--- src/rtl/adc_seq_pkg.sv ---
// adc_seq_pkg: FSM states, register map, control bits and ADC config-word layout
package adc_seq_pkg;
  typedef enum logic [1:0] {IDLE, CONV, SHIFT, END} state_e;
  localparam logic [3:0] ADDR_CTRL = 4'd8;
  localparam logic [3:0] ADDR_STATUS = 4'd9;
  localparam int CTRL_RUN = 0;
  localparam int CTRL_AUTO = 1;
  localparam int CTRL_IRQ_EN = 2;
  localparam int STAT_BUSY = 0;
  localparam int STAT_DONE = 1;
  localparam int CFG_SD = 5;
  localparam int CFG_OS = 4;
  localparam int CFG_S1 = 3;
  localparam int CFG_S0 = 2;
  localparam int CFG_UNI = 1;
  localparam int CFG_SLP = 0;
  // Single-ended, unipolar, awake config word for channel ch
  function automatic logic [5:0] cfg_word(input logic [2:0] ch);
    logic [5:0] w;
    w = '0;
    w[CFG_SD] = 1'b1;
    w[CFG_OS] = ch[0];
    w[CFG_S1] = ch[2];
    w[CFG_S0] = ch[1];
    w[CFG_UNI] = 1'b1;
    w[CFG_SLP] = 1'b0;
    return w;
  endfunction
endpackage

--- src/rtl/adc_seq_frame.sv ---
// adc_seq_frame: SCK generator, 12-bit config shift-out / result shift-in for one ADC frame
module adc_seq_frame #(
  parameter int CLK_DIV = 2
) (
  input  logic        clk,
  input  logic        reset_n,
  input  logic        start_i,
  input  logic [5:0]  cfg_i,
  input  logic        dout_i,
  output logic        sclk_o,
  output logic        din_o,
  output logic        sample_o,
  output logic        done_o,
  output logic [11:0] data_o
);
  localparam int DW = $clog2(CLK_DIV + 1);
  logic          active_q, sclk_q, tick;
  logic [DW-1:0] div_q;
  logic [3:0]    bit_q;
  logic [11:0]   out_q, in_q;
  // sample_o marks the 12th rising SCK; data_o already includes the bit taken there
  assign tick     = active_q && (div_q == DW'(CLK_DIV - 1));
  assign sample_o = tick && !sclk_q && (bit_q == 4'd11);
  assign done_o   = tick && sclk_q && (bit_q == 4'd11);
  assign data_o   = {in_q[10:0], dout_i};
  assign sclk_o   = sclk_q;
  assign din_o    = out_q[11];
  // SCK phases, MSB-first shift-out on falling SCK and shift-in on rising SCK
  always_ff @(posedge clk or negedge reset_n)
    if (!reset_n) begin
      active_q <= 1'b0;
      sclk_q <= 1'b0;
      div_q <= '0;
      bit_q <= '0;
      out_q <= '0;
      in_q <= '0;
    end else if (start_i) begin
      active_q <= 1'b1;
      sclk_q <= 1'b0;
      div_q <= '0;
      bit_q <= '0;
      out_q <= {cfg_i, 6'b0};
    end else if (active_q) begin
      div_q <= tick ? '0 : div_q + 1'b1;
      if (tick) begin
        sclk_q <= ~sclk_q;
        if (!sclk_q) in_q <= {in_q[10:0], dout_i};
        else begin
          out_q <= {out_q[10:0], 1'b0};
          bit_q <= bit_q + 4'd1;
          if (bit_q == 4'd11) active_q <= 1'b0;
        end
      end
    end
endmodule

--- src/rtl/adc_seq.sv ---
// adc_seq: multi-channel LTC2308 sequencer with Avalon-MM registers; ADC_SEQ_IRQ_EN enables the sweep-done irq
module adc_seq
  import adc_seq_pkg::*;
#(
  parameter int NUM_CH = 8,
  parameter int CLK_DIV = 2,
  parameter int CONV_CYCLES = 80
) (
  input  logic        clk,
  input  logic        reset_n,
  input  logic [3:0]  avs_address,
  input  logic        avs_read,
  input  logic        avs_write,
  input  logic [31:0] avs_writedata,
  output logic [31:0] avs_readdata,
  output logic        irq,
  output logic        adc_sclk,
  output logic        adc_cs_n,
  output logic        adc_din,
  input  logic        adc_dout
);
  localparam int CW = $clog2(CONV_CYCLES + 1);
`ifdef ADC_SEQ_IRQ_EN
  localparam logic [2:0] CTRL_MASK = 3'b111;
`else
  localparam logic [2:0] CTRL_MASK = 3'b011;
`endif
  state_e        state_q, state_d;
  logic [CW-1:0] cnt_q, cnt_d;
  logic [3:0]    frame_q, frame_d;
  logic          cs_q;
  logic [2:0]    ctrl_q, ctrl_d, cfg_ch;
  logic          done_q, done_d, irq_q, irq_d;
  logic [31:0]   rdata_q, rdata_d;
  logic [15:0]   res_q [NUM_CH];
  logic          start, sample, fdone, busy, unused_ok;
  logic [11:0]   data;
  assign unused_ok = &{1'b0, avs_writedata[31:3]};
  assign adc_cs_n = cs_q;
  assign avs_readdata = rdata_q;
  assign irq = irq_q;
  adc_seq_frame #(.CLK_DIV(CLK_DIV)) u_frame (
    .clk(clk),
    .reset_n(reset_n),
    .start_i(start),
    .cfg_i(cfg_word(cfg_ch)),
    .dout_i(adc_dout),
    .sclk_o(adc_sclk),
    .din_o(adc_din),
    .sample_o(sample),
    .done_o(fdone),
    .data_o(data)
  );
  // FSM state, conversion timer, frame index and CS register
  always_ff @(posedge clk or negedge reset_n)
    if (!reset_n) begin
      state_q <= IDLE;
      cnt_q <= '0;
      frame_q <= '0;
      cs_q <= 1'b0;
    end else begin
      state_q <= state_d;
      cnt_q <= cnt_d;
      frame_q <= frame_d;
      cs_q <= state_d == CONV;
    end
  // Sweep sequencing: NUM_CH+1 frames, then END or stop early when run drops
  always_comb begin
    state_d = state_q;
    cnt_d = cnt_q;
    frame_d = frame_q;
    case (state_q)
      IDLE: if (ctrl_q[CTRL_RUN]) begin
        state_d = CONV;
        cnt_d = '0;
        frame_d = '0;
      end
      CONV: begin
        cnt_d = cnt_q + 1'b1;
        if (cnt_q == CW'(CONV_CYCLES - 1)) state_d = SHIFT;
      end
      SHIFT: if (fdone) begin
        state_d = !ctrl_q[CTRL_RUN] ? IDLE : (frame_q == 4'(NUM_CH)) ? END : CONV;
        cnt_d = '0;
        frame_d = frame_q + 4'd1;
      end
      default: begin
        state_d = (ctrl_q[CTRL_AUTO] && ctrl_q[CTRL_RUN]) ? CONV : IDLE;
        cnt_d = '0;
        frame_d = '0;
      end
    endcase
  end
  // Frame launch and config channel; the last frame repeats the top channel
  always_comb begin
    start = (state_q == CONV) && (cnt_q == CW'(CONV_CYCLES - 1));
    cfg_ch = (frame_q >= 4'(NUM_CH)) ? 3'(NUM_CH - 1) : frame_q[2:0];
    busy = state_q != IDLE;
  end
  // Frame k carries channel k-1's result; frame 0 data is dropped
  always_ff @(posedge clk or negedge reset_n)
    if (!reset_n) for (int i = 0; i < NUM_CH; i++) res_q[i] <= '0;
    else for (int i = 0; i < NUM_CH; i++) if (sample && frame_q == 4'(i + 1)) res_q[i] <= {1'b1, 3'(i), data};
  // CTRL/STATUS updates, irq and read mux; a done set beats a same-cycle W1C
  always_comb begin
    ctrl_d = ctrl_q;
    if (state_q == END && !ctrl_q[CTRL_AUTO]) ctrl_d[CTRL_RUN] = 1'b0;
    if (avs_write && avs_address == ADDR_CTRL) ctrl_d = avs_writedata[2:0] & CTRL_MASK;
    done_d = (state_q == END) || (done_q && !(avs_write && avs_address == ADDR_STATUS && avs_writedata[STAT_DONE]));
`ifdef ADC_SEQ_IRQ_EN
    irq_d = done_q && ctrl_q[CTRL_IRQ_EN];
`else
    irq_d = 1'b0;
`endif
    rdata_d = '0;
    for (int i = 0; i < NUM_CH; i++)
      if (avs_address == 4'(i)) rdata_d = {res_q[i][15], 12'b0, res_q[i][14:12], 4'b0, res_q[i][11:0]};
    if (avs_address == ADDR_CTRL) rdata_d = {29'b0, ctrl_q};
    if (avs_address == ADDR_STATUS) rdata_d = {30'b0, done_q, busy};
    rdata_d = avs_read ? rdata_d : rdata_q;
  end
  // Register file state
  always_ff @(posedge clk or negedge reset_n)
    if (!reset_n) begin
      ctrl_q <= '0;
      done_q <= 1'b0;
      irq_q <= 1'b0;
      rdata_q <= '0;
    end else begin
      ctrl_q <= ctrl_d;
      done_q <= done_d;
      irq_q <= irq_d;
      rdata_q <= rdata_d;
    end
endmodule
--- config.mk ---
export PLATFORM = asap7
export DESIGN_NAME = adc_seq
export DESIGN_NICKNAME = d
export VERILOG_FILES = /design/src/rtl/adc_seq_pkg.sv /design/src/rtl/adc_seq_frame.sv /design/src/rtl/adc_seq.sv
export SDC_FILE = /design/constraint.sdc
export NUM_CORES = 1
export LEC_CHECK = 0
export ABC_AREA = 1
export ABC_CLOCK_PERIOD_IN_PS = 380
export BUFFER_PORTS_ARGS = -buffer_cell BUFx2_ASAP7_75t_R
export CAP_MARGIN = 30
export CORE_MARGIN = 1
export CORE_UTILIZATION = 55
export CORNER = TC
export CTS_BUF_LIST = BUFx8_ASAP7_75t_R
export CTS_CLUSTER_DIAMETER = 8
export DETAILED_ROUTE_END_ITERATION = 10
export HOLD_SLACK_MARGIN = 6.0
export PLACE_DENSITY = 0.76
export SETUP_SLACK_MARGIN = 5.0
export SYNTH_ARGS = -nofsm -noshare
export SYNTH_HDL_FRONTEND = slang
export SYNTH_SLANG_ARGS = --single-unit
--- constraint.sdc ---
# times in ps, capacitances in fF
create_clock -name clk -period 380 [get_ports clk]
set_input_delay 76 -clock clk [delete_from_list [all_inputs] [get_ports clk]]
set_output_delay 76 -clock clk [all_outputs]
set_load 0.5 [all_outputs]
==> flow_metrics.env, run 1 <==
export IMPL_wl_per_cell_um=2.17
export IMPL_cts_setup_buffers=0
export IMPL_end_kind="flop"
export IMPL_path_class="flop to flop"
export IMPL_crit_chain="INVx2 -> NAND2x1 -> NOR2x2 -> NAND3x2 -> BUFx3 -> OR3x1 -> NAND2x1"
export IMPL_place_gp_congestion=0.572
export IMPL_wl_m3_um=1380
export IMPL_cts_repair_resized=0
export IMPL_yosys_top_cells_count="DFFASRHQNx1, NAND2x1, INVx1"
export IMPL_cts_sinks=161
export IMPL_root_buffer="BUFx8"
export IMPL_syn_area_um2=136
export IMPL_routed_wl_um=2730
export IMPL_synth_area_per_cell_um2=0.144
export IMPL_rr_startpoint="u_frame.bit_q[0]$_DFFE_PN0P_"
export IMPL_synthToLayoutAreaGrowth_pct=13.0
export IMPL_rsz0062_at_grt="false"
export IMPL_routed_wl_m4_um=332
export IMPL_numPortBuffers=29
export IMPL_synth_cell_type_count=35
export IMPL_ys_ff_latch=161
export IMPL_clk_path_buf_depth=2
export IMPL_yosys_area_top_type_share=0.450
export IMPL_power_density_mw_per_mm2=5960
export IMPL_synthCells=939
export IMPL_rows=57
export IMPL_grt_max_degree=60
export IMPL_overflow=0
export IMPL_htreeDepth=4
export IMPL_vias=8805
export IMPL_multiInputGateArea_um2=63.7
export IMPL_ys_async_sr_fraction=1.00
export IMPL_drtIter0Drc=193
export IMPL_diodes=0
export IMPL_fillers=1270
export IMPL_fin_setup_tns_ps=0
export IMPL_clock_latency_ps=67
export IMPL_fin_crit_sh=0.916
export IMPL_final_nets=1174
export IMPL_drv_slew=0
export IMPL_reg2reg_depth=7
export IMPL_yosys_area_top_type="DFFASRHQNx1"
export IMPL_period_minus_slack_ps=348
export IMPL_fin_worst_skew_ps=6.04
export IMPL_cap_violations=0
export IMPL_max_freq_ghz=2.87
export IMPL_outcome="completed"
export IMPL_peakVddDrop_v=0.00329
export IMPL_ios=77
export IMPL_slew_headroom=0.383
export IMPL_cts_tree="built"
export IMPL_yosysSeqAreaShare=0.450
export IMPL_synth_ff_type="DFFASRHQNx1"
export IMPL_place_hpwl_um=1910
export IMPL_cts_hold_buf=0
export IMPL_holdCritPathClass="input pin to asynchronous set/reset pin"
export IMPL_total_power_w=0.000913
export IMPL_crit_path_frequent_cell="NAND2x1"
export IMPL_finalSetupViolCount=0
export IMPL_ys_top_cells_by_area="DFFASRHQNx1, NAND2x1, OAI21x1, NAND3x1, NOR2x1"
export IMPL_seq_area_um2=61.0
export IMPL_cp_start_kind="flop"
export IMPL_die_y_um=17.7
export IMPL_first_global_vias=7898
export IMPL_cts_buffers=17
export IMPL_cpMaxStageDelayCell="OR3x1"
export IMPL_dpl_instance_area_um2=147
export IMPL_start_util=0.562
export IMPL_crit_fanout=13
export IMPL_worst_slew_pin_slew_ps=198
export IMPL_total_leakage_power_nw=103
export IMPL_drtAntennaViolNets=0
export IMPL_yosysMostFrequentCell="DFFASRHQNx1"
export IMPL_viasPerCell=6.99
export IMPL_drt_pass1_iterations=4
export IMPL_critical_path_max_stage_delay_ps=90
export IMPL_track_usage=0.108
export IMPL_final_area_um2=153
export IMPL_dieArea_um2=313
export IMPL_critical_path_required_ps=424
export IMPL_drive_above_1_share=0.113
export IMPL_clk_pin_slew_worst_paths_ps=22
export IMPL_finalHoldViolCount=0
export IMPL_crit_arrival_ps=392
export IMPL_coreArea_um2=241
export IMPL_grt_pass1_wl_um=4300
export IMPL_die_w_um=17.7
export IMPL_rrSetupSlack_ps=32
export IMPL_drc_errors=0
export IMPL_m2Wirelength_um=987
export IMPL_yosys_warnings=1
export IMPL_r2r_end="res_q[76]$_DFFE_PN0P_"
worst max path at each step:
stage | startpoint | end | slack (ps) | cells past startpoint
3_3_place_gp | u_frame.bit_q[0]$_DFFE_PN0P_ | res_q[76]$_DFFE_PN0P_ | 44 | 7
6_report | u_frame.bit_q[0]$_DFFE_PN0P_ | res_q[76]$_DFFE_PN0P_ | 32 | 7
5_1_grt | u_frame.bit_q[1]$_DFFE_PN0P_ | res_q[71]$_DFFE_PN0P_ | 23 | 7
4_1_cts | u_frame.bit_q[0]$_DFFE_PN0P_ | res_q[76]$_DFFE_PN0P_ | 36 | 7
2_1_floorplan | cnt_q[0]$_DFFE_PN0P_ | u_frame.in_q[1]$_DFFE_PN0P_ | 76 | 8
3_5_place_dp | u_frame.bit_q[0]$_DFFE_PN0P_ | res_q[76]$_DFFE_PN0P_ | 41 | 7
per-stage QoR:
stage	std cells	hold WS, ps	setup slack [ps]	utilization
floorplan	1115	53.5	75.9	-
global placement	1228	55.9	44.1	0.611
detailed placement	1228	55.9	40.6	0.611
CTS	1260	39.9	35.7	0.635
global route	1260	34.6	22.9	0.635
finish	1260	35.4	31.9	0.635
routing by layer:
layer / global-route usage / up-vias / part of all wire
M5: 0.0202 / 3 / 0.013
M7: 0 / - / 0
M1: - / 3207 / -
M6: 0 / 0 / 0
M3: 0.216 / 581 / 0.50
M4: 0.0197 / 35 / 0.12
M2: 0.273 / 4979 / 0.36
layout make-up:
cell class,instances,share of cell area
clock buffers,17,0.0194
flip-flops and latches,161,0.399
repair buffers,61,0.0357
well taps,114,0.0217
multi-input cells,582,0.416
clock inverters,15,0.0194
inverters,132,0.0382
tie cells,178,0.0508
critical path, delay by kind of cell, from the launching register on:
| family | cells | cell delay (ps) |
|---|---|---|
| buf+inv | 2 | 59 |
| simple gates | 5 | 179 |
| flops | 1 | 80 |
power by group:
group          switching (W)  total [W]  leakage [nW]  internal [W]
Clock               0.000227   0.000406          6.26      0.000180
Sequential         0.0000235   0.000354          24.0      0.000330
Combinational      0.0000998   0.000153          72.9     0.0000531
Total               0.000350   0.000913           103      0.000563
registers in the layout (all words and copies together) (netlist names):
name              flops
res_q               104
u_frame.div_q         2
frame_q               4
u_frame.active_q      1
done_q                1
cnt_q                 7
u_frame.bit_q         4
state_q               2
avs_readdata         16
adc_cs_n              1
u_frame.in_q         11
u_frame.out_q         5
ctrl_q                2
u_frame.sclk_o        1
cell families (layout without fill, tap and decap cells):
logic type	Yosys count	after routing	share of synthesized area
compound gates	230	230	0.193
xor+xnor	7	7	0.00828
buf+inv	194	225	0.0788
flops	161	161	0.450
other cells	2	178	0.000646
simple gates	345	345	0.269
placed cells by master, fill, tap and decap left out, types with 2 or more instances in the layout:
cell type / instances
AND2x2: 8
AND3x1: 10
AO21x1: 63
AOI211x1: 5
AOI21x1: 25
AOI22x1: 3
BUFx2: 28
BUFx3: 23
BUFx6f: 9
BUFx8: 17
CKINVDCx5p33: 4
CKINVDCx6p67: 2
DFFASRHQNx1: 161
INVx1: 128
INVx2: 3
INVx3: 3
INVx6: 4
INVx8: 2
NAND2x1: 152
NAND2x2: 3
NAND3x1: 65
NAND3x2: 2
NOR2x1: 78
NOR2x2: 5
NOR3x1: 9
OA21x2: 5
OAI21x1: 102
OAI22x1: 24
OR3x1: 10
TIEHIx1: 161
TIELOx1: 17
XNOR2x2: 2
XOR2x2: 5
(Power assumes the default switching activity.)
==> inputs of run 2 (changes only) <==
--- a/config.mk
+++ b/config.mk
@@ -8,7 +8,6 @@
 export ABC_AREA = 1
 export ABC_CLOCK_PERIOD_IN_PS = 380
 export BUFFER_PORTS_ARGS = -buffer_cell BUFx2_ASAP7_75t_R
-export CAP_MARGIN = 30
 export CORE_MARGIN = 1
 export CORE_UTILIZATION = 55
 export CORNER = TC
@@ -16,7 +15,7 @@
 export CTS_CLUSTER_DIAMETER = 8
 export DETAILED_ROUTE_END_ITERATION = 10
 export HOLD_SLACK_MARGIN = 6.0
-export PLACE_DENSITY = 0.76
+export PLACE_DENSITY = 0.8
 export SETUP_SLACK_MARGIN = 5.0
 export SYNTH_ARGS = -nofsm -noshare
 export SYNTH_HDL_FRONTEND = slang
==> flow_metrics.env, run 2 (synthesis gave the netlist of run 1 again) <==
export IMPL_path_class="flop to flop"
export IMPL_cpMaxStageDelayCell="DFFASRHQNx1"
export IMPL_drive_above_1_share=0.108
export IMPL_critical_path_max_stage_delay_ps=78
export IMPL_drt_pass1_iterations=4
export IMPL_fin_setup_tns_ps=0
export IMPL_wl_m3_um=1360
export IMPL_grt_max_degree=113
export IMPL_max_freq_ghz=2.77
export IMPL_total_leakage_power_nw=102
export IMPL_finalHoldViolCount=0
export IMPL_drc_errors=0
export IMPL_track_usage=0.103
export IMPL_place_hpwl_um=1830
export IMPL_place_gp_congestion=0.587
export IMPL_fin_worst_skew_ps=5.82
export IMPL_peakVddDrop_v=0.00306
export IMPL_holdCritPathClass="input pin to asynchronous set/reset pin"
export IMPL_dieArea_um2=313
export IMPL_slew_headroom=0.378
export IMPL_drv_slew=0
export IMPL_drtIter0Drc=179
export IMPL_clk_pin_slew_worst_paths_ps=20
export IMPL_critical_path_required_ps=424
export IMPL_cts_buffers=17
export IMPL_crit_arrival_ps=406
export IMPL_final_nets=1169
export IMPL_crit_chain="INVx2 -> NAND2x1 -> NOR2x2 -> NAND3x2 -> INVx3 -> NAND2x1 -> BUFx6f -> NAND2x1 -> OAI21x1"
export IMPL_cts_setup_buffers=0
export IMPL_m2Wirelength_um=925
export IMPL_finalSetupViolCount=0
export IMPL_dpl_instance_area_um2=147
export IMPL_period_minus_slack_ps=362
export IMPL_overflow=0
export IMPL_crit_fanout=17
export IMPL_rows=57
export IMPL_routed_wl_um=2640
export IMPL_die_w_um=17.7
export IMPL_setup_ws_ps=18.5
export IMPL_clock_latency_ps=67
export IMPL_cts_repair_resized=0
export IMPL_cts_hold_buf=0
export IMPL_worst_slew_pin_slew_ps=199
export IMPL_routed_wl_m4_um=326
export IMPL_vias=8772
export IMPL_largest_reg_flops=104
export IMPL_start_util=0.562
export IMPL_wl_per_cell_um=2.11
export IMPL_clk_path_buf_depth=2
export IMPL_end_kind="flop"
export IMPL_top_register="res_q"
export IMPL_cts_sinks=161
export IMPL_startpoint="u_frame.bit_q[0]$_DFFE_PN0P_"
export IMPL_die_y_um=17.7
export IMPL_final_area_um2=152
export IMPL_ios=77
export IMPL_dp_slack_ps=21.4
export IMPL_numPortBuffers=29
export IMPL_coreArea_um2=241
export IMPL_grt_pass1_wl_um=4140
export IMPL_diodes=0
export IMPL_drtAntennaViolNets=0
export IMPL_cp_start_kind="flop"
export IMPL_layout_common_cells="DFFASRHQNx1, TIEHIx1, NAND2x1"
export IMPL_crit_path_frequent_cell="NAND2x1"
export IMPL_cap_violations=0
export IMPL_viasPerCell=6.99
export IMPL_fin_crit_sh=0.951
export IMPL_power_density_mw_per_mm2=5870
export IMPL_rr_startpoint="u_frame.bit_q[0]$_DFFE_PN0P_"
export IMPL_htreeDepth=4
export IMPL_synthToLayoutAreaGrowth_pct=12.4
export IMPL_first_global_vias=7770
export IMPL_cts_tree="built"
export IMPL_outcome="completed"
export IMPL_root_buffer="BUFx8"
export IMPL_rsz0062_at_grt="false"
[run 2: area by class of cell]
cell class	count	area, um2
multi-input cells	582	63.7
inverters	132	5.85
tie cells	178	7.79
clock buffers	17	2.97
clock inverters	15	2.58
repair buffers	56	5.09
well taps	114	3.32
fillers	1183	88.6
flip-flops and latches	161	61.0
[run 2: per-stage QoR]
step / util / instances / total power (W) / hold slack, ps
after global routing: 0.632 / 1255 / 0.000921 / 9.63
final: 0.632 / 1255 / 0.000895 / 10.6
after CTS: 0.632 / 1255 / 0.000897 / 11.1
after global placement: 0.609 / 1223 / 0.000512 / 56.0
after detailed placement: 0.609 / 1223 / 0.000514 / 56.2
after floorplan: - / 1115 / 0.000484 / 53.5
[run 2: worst paths after layout]
check,cells after the start,slack [ps],end
hold / removal,1,11,res_q[54]$_DFFE_PN0P_
min in group clk,3,40,ctrl_q[1]$_DFFE_PN0P_
hold reg to reg,1,57,res_q[108]$_DFFE_PN0P_
setup reg to reg,9,18,res_q[83]$_DFFE_PN0P_
max in group asynchronous,2,256,res_q[114]$_DFFE_PN0P_
setup / recovery,9,18,res_q[83]$_DFFE_PN0P_
[run 2: worst max-delay path: cells and delay by family, from the launching register on]
family | cells | cell delay, ps
AO/OA/AOI/OAI | 1 | 10
flip-flops | 1 | 78
buffers and inverters | 3 | 89
AND/OR/NAND/NOR | 5 | 152
[run 2: metal layers]
layer	share of wire	track usage	vias up
M7	0	0	-
M1	-	-	3196
M3	0.51	0.213	624
M5	0.013	0.0163	0
M2	0.35	0.249	4905
M6	0	0	0
M4	0.12	0.0268	47
[run 2: report_power, final]
part | leakage (nW) | internal, W | switching (W)
Sequential | 24.0 | 0.000330 | 0.0000232
Combinational | 72.2 | 0.0000530 | 0.0000988
Clock | 5.94 | 0.000176 | 0.000214
